===== src/rtl/p1c1_pkg.sv =====
// p1c1_pkg: driver FSM states and the p1c1 next-state/output functions shared by models of the circuit.
package p1c1_pkg;

   typedef enum logic [1:0] {IDLE, SHIFT, CHECK} state_t;

   // State is packed {d, e}.
   function automatic logic [1:0] p1c1_next_state(input logic in, input logic [1:0] s);
      logic se_n;
      se_n = in ^ s[0];
      return {~(~(in & s[1]) & se_n), se_n};
   endfunction

   function automatic logic p1c1_out(input logic [1:0] s);
      return ~(s[1] | s[0]);
   endfunction

endpackage


===== src/rtl/p1c1_shadow.sv =====
// p1c1_shadow: cycle-accurate 2-bit shadow of p1c1, stepping on every edge from the same drive as the real circuit.
module p1c1_shadow
   import p1c1_pkg::*;
(
   input  logic clk,
   input  logic reset,
   input  logic in,
   output logic sd,
   output logic se,
   output logic exp_out
);

   logic [1:0] s;

   always_ff @(posedge clk or posedge reset)
      if (reset) s <= 2'b00;
      else       s <= p1c1_next_state(in, s);

   assign {sd, se} = s;
   assign exp_out  = p1c1_out(s);

endmodule


===== src/rtl/p1c1_driver.sv =====
// p1c1_driver: serialises stimulus words LSB-first into p1c1 and checks it against a shadow model.
// Define P1C1_DRIVER_STATE_CHECK_EN to also compare d/e; otherwise only out is checked.
module p1c1_driver
   import p1c1_pkg::*;
#(
   parameter int WORD_W    = 8,
   parameter int ERR_CNT_W = 8
) (
   input  logic                 clk,
   input  logic                 reset,
   input  logic                 word_valid,
   input  logic [WORD_W-1:0]    word_data,
   output logic                 word_ready,
   output logic                 dut_in,
   input  logic                 dut_out,
   input  logic                 dut_d,
   input  logic                 dut_e,
   input  logic                 err_clear,
   output logic                 busy,
   output logic                 done,
   output logic                 done_mismatch,
   output logic [WORD_W-1:0]    mismatch_bits,
   output logic [ERR_CNT_W-1:0] err_count,
   output logic                 sticky_err
);

   localparam int KW = $clog2(WORD_W);

   state_t              state, state_n;
   logic [KW-1:0]       k;
   logic [WORD_W-1:0]   sreg;
   logic [WORD_W-2:0]   mask;
   logic [WORD_W-1:0]   final_mask;
   logic                sd, se, exp_out, mismatch, accept, last;

   p1c1_shadow u_shadow (
      .clk     (clk),
      .reset   (reset),
      .in      (dut_in),
      .sd      (sd),
      .se      (se),
      .exp_out (exp_out)
   );

`ifdef P1C1_DRIVER_STATE_CHECK_EN
   assign mismatch = (dut_d != sd) | (dut_e != se) | (dut_out != exp_out);
`else
   logic unused_state;
   assign unused_state = dut_d ^ dut_e ^ sd ^ se;
   assign mismatch     = dut_out != exp_out;
`endif

   assign word_ready = state == IDLE;
   assign busy       = state != IDLE;
   assign accept     = word_valid & word_ready;
   assign last       = k == KW'(WORD_W - 1);
   // The CHECK cycle contributes the final bit directly, so the working mask holds only bits 0..WORD_W-2.
   assign final_mask = {mismatch, mask};

   always_ff @(posedge clk or posedge reset)
      if (reset) state <= IDLE;
      else       state <= state_n;

   always_comb begin
      state_n = state;
      case (state)
         IDLE:    state_n = word_valid ? SHIFT : IDLE;
         SHIFT:   state_n = last ? CHECK : SHIFT;
         CHECK:   state_n = IDLE;
         default: state_n = IDLE;
      endcase
   end

   always_ff @(posedge clk or posedge reset)
      if (reset) begin
         dut_in        <= 1'b0;
         sreg          <= '0;
         mask          <= '0;
         k             <= '0;
         done          <= 1'b0;
         done_mismatch <= 1'b0;
         mismatch_bits <= '0;
         err_count     <= '0;
         sticky_err    <= 1'b0;
      end else begin
         done <= state == CHECK;
         if (accept) begin
            sreg   <= word_data >> 1;
            dut_in <= word_data[0];
            mask   <= '0;
            k      <= '0;
         end else if (state == SHIFT) begin
            if (k != '0) mask[k - 1'b1] <= mismatch;
            dut_in <= last ? 1'b0 : sreg[0];
            sreg   <= sreg >> 1;
            k      <= k + 1'b1;
         end
         if (state == CHECK) begin
            mismatch_bits <= final_mask;
            done_mismatch <= |final_mask;
         end
         if (err_clear) begin
            err_count  <= '0;
            sticky_err <= 1'b0;
         end else if (state == CHECK && |final_mask) begin
            err_count  <= &err_count ? err_count : err_count + 1'b1;
            sticky_err <= 1'b1;
         end
      end

endmodule


===== config.mk =====
export PLATFORM = asap7
export DESIGN_NAME = p1c1_driver
export DESIGN_NICKNAME = d
export VERILOG_FILES = /design/src/rtl/p1c1_pkg.sv /design/src/rtl/p1c1_shadow.sv /design/src/rtl/p1c1_driver.sv
export SDC_FILE = /design/constraint.sdc
export NUM_CORES = 1
export LEC_CHECK = 0
export BUFFER_PORTS_ARGS = -buffer_cell BUFx2_ASAP7_75t_R
export CAP_MARGIN = 20
export CORE_AREA = 1 1 9.9 7.5
export CORNER = BC
export CTS_BUF_LIST = BUFx4_ASAP7_75t_R BUFx8_ASAP7_75t_R
export CTS_CLUSTER_DIAMETER = 5
export DETAILED_ROUTE_END_ITERATION = 10
export DIE_AREA = 0 0 10.9 8.5
export MAX_ROUTING_LAYER = M5
export PLACE_DENSITY = 0.73
export RECOVER_POWER = 25
export SLEW_MARGIN = 15
export SYNTH_ARGS = -nofsm -noshare
export SYNTH_HDL_FRONTEND = slang
export SYNTH_SLANG_ARGS = --single-unit

===== constraint.sdc =====
# times in ps, capacitances in fF
create_clock -name clk -period 490 [get_ports clk]
set_input_delay 73.5 -clock clk [delete_from_list [all_inputs] [get_ports clk]]
set_output_delay 73.5 -clock clk [all_outputs]
set_load 0.5 [all_outputs]

**After elaboration in Yosys (flattened, before gate mapping)**

Cells that the tools add are included.

- Input bits: 15
- Output and inout bits: 22
- Register bits after elaboration: 42

- Magnitude comparators: 2
- Mux-type cells: 21
- Equality and inequality tests: 5
- Reductions and logical operators: 12
- Add/sub/neg operators: 3
- Bitwise operators: 8

Operators by type and width:

| kind | count |
|---|---|
| 8-bit 2-to-1 mux | 5 |
| 7-bit 2-to-1 mux | 3 |
| 8-bit by 1-bit adder with 8-bit output (second input constant) | 1 |
| 8-bit AND reduction | 1 |
| 2-bit nonzero test | 4 |
| 8-bit OR reduction | 1 |
| 7-bit bitwise mux | 1 |
| 1-bit 2-to-1 mux | 7 |
| 3-bit 2-to-1 mux | 2 |
| 3-bit by 4-bit < comparator with 1-bit output (second input constant) | 1 |
| 2-bit case mux with 2 select lines | 1 |
| 2-bit AND reduction | 2 |
| 3-bit by 1-bit adder with 3-bit output (second input constant) | 1 |
| 1-bit AND | 3 |
| 1-bit demux with 3-bit select | 1 |
| 3-bit == test (second input constant) | 1 |
| 3-bit by 1-bit greater-or-equal comparator with 1-bit output (second input constant) | 1 |
| 1-bit NOT | 3 |
| 3-bit nonzero test | 1 |
| 3-bit by 1-bit subtractor with 3-bit output (second input constant) | 1 |
| 2-bit by 1-bit == test with 1-bit output (second input constant) | 1 |
| 2-bit == test (second input constant) | 1 |
| 1-bit logical AND | 2 |
| 2-bit logical NOT | 1 |
| 5 further kinds | 5 |

**Depth between registers and ports, before layout**

Gate-level depths: netlist (run 1).

- Depth in word-level cells: 9
- Mapped depth: 7
- Mapped depth without buffers: 6

**Cells and area by module**

Synthesis (run 1) repeated with hierarchy kept, for this count alone.

- Cells, all modules: 214
- Area, all modules: 30.705 µm²

Modules (own cells, without submodules):

| module | seq. area each (µm²) | cells an instance | times used | area an instance (µm²) |
|---|---|---|---|---|
| p1c1_driver | 14.784 | 204 | 1 | 29.262 |
| p1c1_shadow | 0.758 | 10 | 1 | 1.443 |

**Worst setup path before layout (run 1)**

OpenSTA, ideal clock, no wires.

- Path kind: reg-to-reg
- From: register err_count[2]
- To: register err_count[1]
- Arrival: 185.0 ps
- Setup slack: 290.4 ps
- Path buffers: 1
- Cell stages (with the launch flop): 7
- Period minus slack after synthesis: 199.6 ps
- Library setup time: 14.6 ps
- Cell sequence: DFFASRHQNx1 > OR5x1 > OR5x1 > BUFx3 > NAND2x1 > OA211x2 > AO21x2

- Longest elaborated chain between the ends: 3

Ends and longest elaborated chain:

| item | line | RTL |
|---|---|---|
| start: declaration | p1c1_driver.sv:23 | `output logic [ERR_CNT_W-1:0] err_count,` |
| start signal: assignment | p1c1_driver.sv:106 | `err_count <= &err_count ? err_count : err_count + 1'b1;` |
| 8-bit AND reduction | p1c1_driver.sv:106 |  |
| 2-bit != test (no source line) | n/a |  |
| 2-bit AND reduction (no source line) | n/a |  |

No other way between the ends.
A chain may end at the register's enable or synchronous reset.

**Final worst setup path (run 1)**

- From: register state[1]
- To: register err_count[6]

- Longest elaborated chain between the ends: 4

Ends and longest elaborated chain:

| item | line | RTL |
|---|---|---|
| start: declaration | p1c1_driver.sv:29 | `state_t state, state_n;` |
| start signal: assignment | p1c1_driver.sv:62 | `else state <= state_n;` |
| 2-bit == test | p1c1_driver.sv:105 | `end else if (state == CHECK && \|final_mask) begin` |
| 1-bit logical AND | p1c1_driver.sv:105 |  |
| 2-bit nonzero test (no source line) | n/a |  |
| 2-bit AND reduction (no source line) | n/a |  |

No other way between the ends.

==> results of run 1 <==
## worst min-delay path by stage
stage	from	end	slack, ps	cells after the start
finish	reset	err_count[7]	35	2
global route	reset	err_count[7]	35	2
CTS	reset	sticky_err	39	2
detailed placement	mismatch_bits[1]	mismatch_bits[1]	40	1
global placement	mismatch_bits[1]	mismatch_bits[1]	40	1
floorplan	mismatch_bits[1]	mismatch_bits[1]	38	1
## final cells by class
type	count	area (um2)	area share (%)
Tap cell	46	1.34	3.80
Tie cell	41	1.79	5.08
Sequential cell	41	15.5	44.0
Inverter	37	1.65	4.66
Multi-Input combinational cell	117	11.6	32.8
Timing Repair Buffer	36	2.62	7.43
Clock buffer	7	0.787	2.23
## report_power, final
group	switching [W]	total [W]	internal [W]
logic	0.0000943	0.000205	0.000111
registers	0.0000390	0.000212	0.000173
clock network	0.0000383	0.0000768	0.0000385
total	0.000172	0.000493	0.000322
## kinds of logic (layout without fill, tap and decap cells)
family                    Yosys count  count (layout)
DFF                                41              41
other                               1              41
xor gates and xnor gates            2               2
and+or+nand+nor                    62              62
AOI/OAI and AO/OA                  53              53
buffers and inverters              45              80
## critical path: stages (launching register included)
cell and delay, ps:
DFFASRHQNx1 69, INVx1 36, NAND2x1 22, INVx2 31
OAI21x1 39, OR3x1 30, AOI221x1 11
## per-layer routing
metal	vias to the layer above	track usage [%]
M7	-	-
M6	0	-
M5	0	2.35
M4	21	2.39
M3	127	14.1
M2	1170	17.4
M1	793	-
## stage by stage
stage	hold WS, ps	setup slack, ps
6_report	34.7	232
3_5_place_dp	40.2	240
5_1_grt	35.4	222
2_1_floorplan	38.1	290
3_3_place_gp	39.6	243
4_1_cts	39.5	236
## state kept, by name, indices dropped and copies added (netlist names)
signal,cells
done,1
done_mismatch,1
dut_in,1
err_count,8
k,3
mask,7
mismatch_bits,8
sreg,7
state,2
sticky_err,1
u_shadow.s,2
## placed cells by master (no fill, tap or decap), types with 3 or more instances in the layout
| master | n |
|---|---|
| DFFASRHQNx1 | 41 |
| TIEHIx1 | 41 |
| BUFx2 | 36 |
| INVx1 | 35 |
| NAND2x1 | 20 |
| AO21x1 | 15 |
| OA21x2 | 12 |
| OR3x1 | 11 |
| AND3x1 | 10 |
| OA211x2 | 8 |
| OAI21x1 | 7 |
| OR4x1 | 6 |
| AO32x1 | 6 |
| BUFx4 | 6 |
| NOR2x1 | 5 |
| AND2x2 | 3 |
| OR2x2 | 3 |
==> qor.txt, run 1 <==
GRT Residual Overflow - 0
Placed Cells - 318
Setup_tns - 0 ps
Async set or reset register ratio after synthesis - 100%
Worst-case reg-to-reg path depth - 6
Yosys warns - 1
Synth cell types - 26
Commonest cells in the netlist - DFFASRHQNx1 (41), INVx1 (35), NAND2x1 (20)
Synthesized-area fraction occupied by xor and xnor cells - 1.09%
Via count - 2111
Final slew viol count - 0
TritonCTS clock tree - done
Share of the synthesized area in the top cell type - 52.8%
Vias in the first global route - 1964
Wl on M2 - 208 um
Adder-Cell Fraction of Synth Area - 0%
Syn Area/Cell - 0.144 um2
Hold Crit Class - in -> async
Post-cts sizing count - 0
Cts bufs inserted - 5
Post-route cell area - 35.3 um2
Compound-cell area share of the yosys netlist - 19.3%
Routed Antenna Nets - 0
Gr usage total - 9.65%
Unrepaired setup endpoints after global routing - false
Largest net degree at the start of global routing - 20
Setup crit start - state[1]
DP Area - 34.9 um2
Finish-stage setup viols - 0
Maximum clock insertion buffer count - 2
Max_slew headroom - 77.2%
R2R Path Start - state[1]
# fillers - 332
DRT Wirelength - 512 um
Largest area contributor in the netlist - DFFASRHQNx1
FF-to-FF setup slack - 232 ps
Synth Cell Area - 29.4 um2
Syn Inst Count - 204
Leak - 15.7 nW
Row cnt - 23
Max Cap Viol - 0
Antenna Cells - 0
H-tree Lvls - 2
M4 wire length - 49 um
Simple-gate area share of the yosys netlist - 19.0%
Final nets - 294
Top Ports - 37
Period utilization - 52.7%
Drt wl/cell - 1.58 um
Initial drt markers - 54
Worst slew pin tran - 73.1 ps
Fin util - 64.2%
Die area - 92.7 um2
CP Class - reg -> reg
FF-to-FF End - err_count[6]
Ys flop type - DFFASRHQNx1
Critical Path End - err_count[6]
Clk Latency, worst-skew pair - 41 ps
Root buffer cell - BUFx4
GP Congestion - 0.556
Clk sinks - 41
M3 WL - 232 um
Clock skew - 2.40 ps
TritonRoute pass-1 iters - 2
Status - finished clean
VDD IR max - 4290 uV
Max Freq - 3870 MHz
Setup crit end kind - register
Largest family of logic cells by synthesized area - compound AO/OA/AOI/OAI gates
Fin. Hold Viols - 0
# hold bufs at CTS - 0
Postcts setup bufs - 0
Max FO, Critical Path - 13
FF+latch count, synth - 41
First-pass GRT wire length - 876 um
Most frequent cell after synthesis - DFFASRHQNx1
Top area cells in the synthesized netlist - DFFASRHQNx1 (53%), NAND2x1 (5.9%), INVx1 (5.2%)
Pwr/cell area - 14000 nW/um2
Post-DP HPWL - 392 um
Critical Path Source Type - register
Required @ worst endpoint - 517 ps
Drt drc - 0
Die Ht - 8.50 um
# port buffers - 34
Die width - 10.9 um
DR top layer - M5
Sequential area share after synthesis - 52.8%
Period minus WS final - 258 ps
Initial Util - 53.5%
Vias/cell - 6.50
Worst-path clk slew - 17 ps
Non-Filler Instances - 325
Critical Path AT - 286 ps
Core region area - 55.0 um2
Share of post-route cells with drive strength above 1 - 26.5%
Total Power - 0.000493 W
Area delta synth->final - 20.1%
(Power assumes the default switching activity.)
==> inputs of run 2 (changes only) <==
--- a/config.mk
+++ b/config.mk
@@ -5,14 +5,15 @@
 export SDC_FILE = /design/constraint.sdc
 export NUM_CORES = 1
 export LEC_CHECK = 0
+export ABC_AREA = 1
 export BUFFER_PORTS_ARGS = -buffer_cell BUFx2_ASAP7_75t_R
 export CAP_MARGIN = 20
-export CORE_AREA = 1 1 9.9 7.5
+export CORE_AREA = 1 1 10.4 7.8
 export CORNER = BC
 export CTS_BUF_LIST = BUFx4_ASAP7_75t_R BUFx8_ASAP7_75t_R
 export CTS_CLUSTER_DIAMETER = 5
 export DETAILED_ROUTE_END_ITERATION = 10
-export DIE_AREA = 0 0 10.9 8.5
+export DIE_AREA = 0 0 11.4 8.8
 export MAX_ROUTING_LAYER = M5
 export PLACE_DENSITY = 0.73
 export RECOVER_POWER = 25
==> constraint.sdc (replaced) <==
# times in ps, capacitances in fF
create_clock -name clk -period 250 [get_ports clk]
set_input_delay 37.5 -clock clk [delete_from_list [all_inputs] [get_ports clk]]
set_output_delay 37.5 -clock clk [all_outputs]
set_load 0.5 [all_outputs]
==> qor.txt, run 2 <==
Top flop regs - err_count x8, mismatch_bits x8
Die Ht - 8.80 um
Worst slew pin tran - 131 ps
Async set or reset register ratio after synthesis - 100%
# port buffers - 34
Period minus WS final - 207 ps
Clk sinks - 41
GRT Residual Overflow - 0
Reg area - 15.5 um2
Switching Power - 0.000355 W
Row cnt - 24
Worst-path clk slew - 18 ps
Die area - 100 um2
Clk pwr share - 17.4%
Final nets - 320
Clock skew - 2.01 ps
Max Cap Viol - 0
Finish-stage setup viols - 0
Initial Util - 54.1%
Sequential share of power - 41.3%
Postcts setup bufs - 0
Clk Latency, worst-skew pair - 41 ps
Syn Inst Count - 227
Fin. Hold Viols - 0
Required @ worst endpoint - 213 ps
Via count - 2213
Die width - 11.4 um
Yosys warns - 1
# fillers - 329
Period utilization - 82.9%
Switching portion of total power - 37.6%
Max_slew headroom - 59.1%
FF+latch count, synth - 41
Ys flop type - DFFASRHQNx1
TritonCTS clock tree - done
Multi-input gate area - 14.8 um2
DRT Wirelength - 527 um
Vias in the first global route - 2002
Setup crit end kind - output pin
Post-cts sizing count - 0
Pwr/cell area - 24100 nW/um2
# hold bufs at CTS - 0
Cts bufs inserted - 5
Post-DP HPWL - 395 um
Hold slack - 9.95 ps
Maximum clock insertion buffer count - 2
Top Ports - 37
Top area cells in the synthesized netlist - DFFASRHQNx1 (47%), NOR2x1 (8.0%), INVx1 (4.9%)
Synth cell types - 27
Sequential area share after synthesis - 47.4%
Max FO, Critical Path - 12
Most frequent cell after synthesis - DFFASRHQNx1
Unrepaired setup endpoints after global routing - false
Syn Area/Cell - 0.144 um2
Vias/cell - 6.25
Largest net degree at the start of global routing - 42
Drt wl/cell - 1.49 um
Logic pwr share - 41.3%
Commonest cells in the netlist - DFFASRHQNx1 (41), INVx1 (37), NOR2x1 (30)
Synth Cell Area - 32.8 um2
Antenna Cells - 0
Max Freq - 4830 MHz
Leak - 17.7 nW
Root buffer cell - BUFx4
CP Class - reg -> out
Final slew viol count - 0
First-pass GRT wire length - 894 um
Share of the synthesized area in the top cell type - 47.4%
Setup_tns - 0 ps
Critical Path AT - 170 ps
GP Congestion - 0.581
Core region area - 60.5 um2
Area delta synth->final - 19.3%
Largest area contributor in the netlist - DFFASRHQNx1
TritonRoute pass-1 iters - 4
Hold Crit Class - in -> reg
Most frequent cells in the layout - DFFASRHQNx1 (41), TIEHIx1 (41), INVx1 (37), BUFx2 (35), NOR2x1 (30)
Critical Path Source Type - register
Drt drc - 0
Total Power - 0.000944 W
VDD IR max - 6150 uV
Routed Antenna Nets - 0
P_int - 0.000588 W
H-tree Lvls - 2
Share of post-route cells with drive strength above 1 - 22.9%
Gr usage total - 8.89%
Initial drt markers - 58
Status - finished clean
## run 2: path summary, 6_finish.rpt
| check | depth (start not counted) | from | slack, ps | to |
|---|---|---|---|---|
| setup / recovery | 3 | state[1] | 43 | busy |
| hold / removal | 2 | word_data[7] | 10 | sreg[6] |
| setup reg to reg | 6 | state[1] | 45 | mask[0] |
| hold reg to reg | 1 | done_mismatch | 39 | done_mismatch |
| max in group asynchronous | 3 | reset | 189 | err_count[4] |
| min in group asynchronous | 3 | reset | 35 | mismatch_bits[7] |
## run 2: layer usage
layer / routed length [um] / track usage (%)
M2: 236 / 17.6
M3: 233 / 11.9
M4: 39 / 1.93
M5: 18 / 2.19
M6: 0 / -
M7: 0 / -
## run 2: final cells by class
type	instances	share of cell area, %
sequential	41	39.7
multi-input combinational	138	38.0
timing repair buffer	36	6.75
inverter	42	5.03
tie	41	4.59
tap	48	3.58
clock buffer	7	2.20
clock inverter	1	0.149
## run 2: power by group through the flow
stage | combinational (W) | sequential (W) | clock [W]
6_report | 0.000390 | 0.000389 | 0.000164
5_1_grt | 0.000410 | 0.000395 | 0.000172
3_5_place_dp | 0.000390 | 0.000395 | 0
4_1_cts | 0.000391 | 0.000389 | 0.000166
2_1_floorplan | 0.000334 | 0.000385 | 0
3_3_place_gp | 0.000387 | 0.000394 | 0
## run 2: kinds of logic (layout without fill, tap and decap cells)
group | Yosys count | in the layout | share of synthesized area [%]
buffers and inverters | 47 | 86 | 7.16
other | 1 | 41 | 0.133
AO/OA/AOI/OAI | 51 | 51 | 17.0
AND/OR/NAND/NOR | 84 | 84 | 26.8
XOR/XNOR | 3 | 3 | 1.47
flip-flops | 41 | 41 | 47.4
## run 2: critical path, cell delays in order (launching register included)
cell	delay [ps]
DFFASRHQNx1	74
AND2x2	32
INVx1	6
BUFx2	12
## run 2: metrics by stage
stage / cells / worst slack [ps] / cell area, um2 / utilization (%)
after CTS: 354 / 42.9 / 39.1 / 64.6
after floorplan: 267 / 81.0 / 34.5 / -
after global routing: 354 / 36.9 / 39.1 / 64.6
final: 354 / 42.9 / 39.1 / 64.6
after global placement: 346 / 50.1 / 38.2 / 63.1
after detailed placement: 346 / 50.1 / 38.2 / 63.1
==> inputs of run 3 (changes only) <==
--- a/config.mk
+++ b/config.mk
@@ -5,17 +5,17 @@
 export SDC_FILE = /design/constraint.sdc
 export NUM_CORES = 1
 export LEC_CHECK = 0
-export ABC_AREA = 1
+export ABC_AREA = 0
 export BUFFER_PORTS_ARGS = -buffer_cell BUFx2_ASAP7_75t_R
 export CAP_MARGIN = 20
-export CORE_AREA = 1 1 10.4 7.8
+export CORE_AREA = 1 1 10.1 7.6
 export CORNER = BC
 export CTS_BUF_LIST = BUFx4_ASAP7_75t_R BUFx8_ASAP7_75t_R
 export CTS_CLUSTER_DIAMETER = 5
 export DETAILED_ROUTE_END_ITERATION = 10
-export DIE_AREA = 0 0 11.4 8.8
+export DIE_AREA = 0 0 11.1 8.6
 export MAX_ROUTING_LAYER = M5
-export PLACE_DENSITY = 0.73
+export PLACE_DENSITY = 0.74
 export RECOVER_POWER = 25
 export SLEW_MARGIN = 15
 export SYNTH_ARGS = -nofsm -noshare
==> constraint.sdc (replaced) <==
# times in ps, capacitances in fF
create_clock -name clk -period 180 [get_ports clk]
set_input_delay 27 -clock clk [delete_from_list [all_inputs] [get_ports clk]]
set_output_delay 27 -clock clk [all_outputs]
set_load 0.5 [all_outputs]
==> qor.txt, run 3 (synthesized netlist as in run 1, its figures left out) <==
Status - finished clean
FF-to-FF End - mask[3]
Cts bufs inserted - 5
Hold Crit Class - in -> async
Die area - 95.5 um2
Vias in the first global route - 1971
Top flop regs - err_count x8, mismatch_bits x8
Root buffer cell - BUFx4
Most frequent cells in the layout - DFFASRHQNx1 (41), TIEHIx1 (41), BUFx2 (38), INVx1 (35), BUFx3 (24)
Worst-case reg-to-reg path depth - 5
Largest net degree at the start of global routing - 16
Max Freq - 5700 MHz
Slowest stage delay, CP - 47 ps
FF-to-FF setup slack - 5 ps
Clk Latency, worst-skew pair - 42 ps
GRT Residual Overflow - 0
Initial Util - 50.0%
Routed Antenna Nets - 0
Pwr/cell area - 38100 nW/um2
CP Class - reg -> out
Max Cap Viol - 0
Worst-path clk slew - 18 ps
Fin. Hold Viols - 0
DRT Wirelength - 541 um
Clk sinks - 41
Via count - 2161
Max_slew headroom - 72.1%
Drt drc - 0
DP Area - 37.0 um2
Finish-stage setup viols - 0
Maximum clock insertion buffer count - 2
H-tree Lvls - 2
Total Power - 0.00146 W
# port buffers - 34
Non-Filler Instances - 357
Setup crit end kind - output pin
Fin worst setup slack - 4.64 ps
Setup_tns - 0 ps
CP max stage cell - DFFASRHQNx1
Worst slew pin tran - 89.2 ps
Critical Path End - busy
Gr usage total - 9.64%
VDD IR max - 8890 uV
Post-DP HPWL - 419 um
Final nets - 323
Final slew viol count - 0
Place WS - -0.328 ps
Critical Path AT - 148 ps
Required @ worst endpoint - 153 ps
Vias/cell - 6.05
Core region area - 58.8 um2
Drt wl/cell - 1.52 um
Initial drt markers - 40
Die width - 11.1 um
Critical Path Source Type - register
TritonCTS clock tree - done
Post-route cell area - 38.3 um2
R2R Path Start - state[0]
Leak - 19.5 nW
Setup crit start - state[1]
TritonRoute pass-1 iters - 3
Max FO, Critical Path - 12
Placed Cells - 345
Antenna Cells - 0
Worst-path cell chain - BUFx6f > AND2x2 > INVx1 > BUFx2
Unrepaired setup endpoints after global routing - true
Row cnt - 24
Die Ht - 8.60 um
First-pass GRT wire length - 899 um
GP Congestion - 0.584
Share of post-route cells with drive strength above 1 - 34.0%
Clock skew - 2.56 ps
Period utilization - 97.4%
Area delta synth->final - 30.0%
Period minus WS final - 175 ps
Top Ports - 37
==> run 3: report_power, final <==
| part | switching (W) | leakage (nW) | total, W | internal, W |
|---|---|---|---|---|
| registers | 0.0000806 | 4.48 | 0.000550 | 0.000470 |
| logic | 0.000302 | 14.3 | 0.000678 | 0.000377 |
| clock network | 0.000111 | 0.718 | 0.000229 | 0.000118 |
==> run 3: stage by stage <==
stage               hold slack (ps)  util (%)
floorplan                      29.9         -
global placement               39.5      63.0
detailed placement             39.7      63.0
CTS                            1.06      65.2
global route                   1.76      65.1
finish                        0.397      65.1
==> run 3: cell type report <==
| cell class | count | area (um2) |
|---|---|---|
| Clock inverter | 1 | 0.0583 |
| Multi-Input combinational cell | 117 | 11.6 |
| Tap cell | 48 | 1.40 |
| Inverter | 37 | 1.65 |
| Tie cell | 41 | 1.79 |
| Timing Repair Buffer | 65 | 5.31 |
| Clock buffer | 7 | 0.860 |
| Fill cell | 331 | 20.5 |
| Sequential cell | 41 | 15.5 |
==> run 3: worst min-delay path by stage <==
stage                          start                to  slack [ps]  depth (start not counted)
floorplan               word_data[7]           sreg[6]          30                          1
global placement    mismatch_bits[3]  mismatch_bits[3]          40                          1
detailed placement  mismatch_bits[3]  mismatch_bits[3]          40                          1
CTS                        err_clear      err_count[6]           1                          2
global route               err_clear      err_count[6]           2                          2
finish                         reset      err_count[1]         0.4                          2
==> run 3: routing by layer <==
| metal | routed length, um | up-vias | track usage [%] |
|---|---|---|---|
| M1 | - | 852 | - |
| M2 | 215 | 1165 | 16.8 |
| M3 | 249 | 121 | 13.7 |
| M4 | 58 | 23 | 3.31 |
| M5 | 16 | 0 | 2.67 |
| M6 | 0 | 0 | - |
| M7 | 0 | - | - |
==> run 3: worst max-delay path, delay by kind of cell (launching register included) <==
family | cells | cell delay [ps]
buf+inv | 3 | 38
simple gates | 1 | 19
flops | 1 | 47
==> run 3: repair_timing <==
action,in CTS,in global routing
hold buffers,2,0
gates cloned,0,0
setup buffers,2,0
hold endpoints to repair,2,0
gates resized for setup,0,1
setup endpoints to repair,4,1
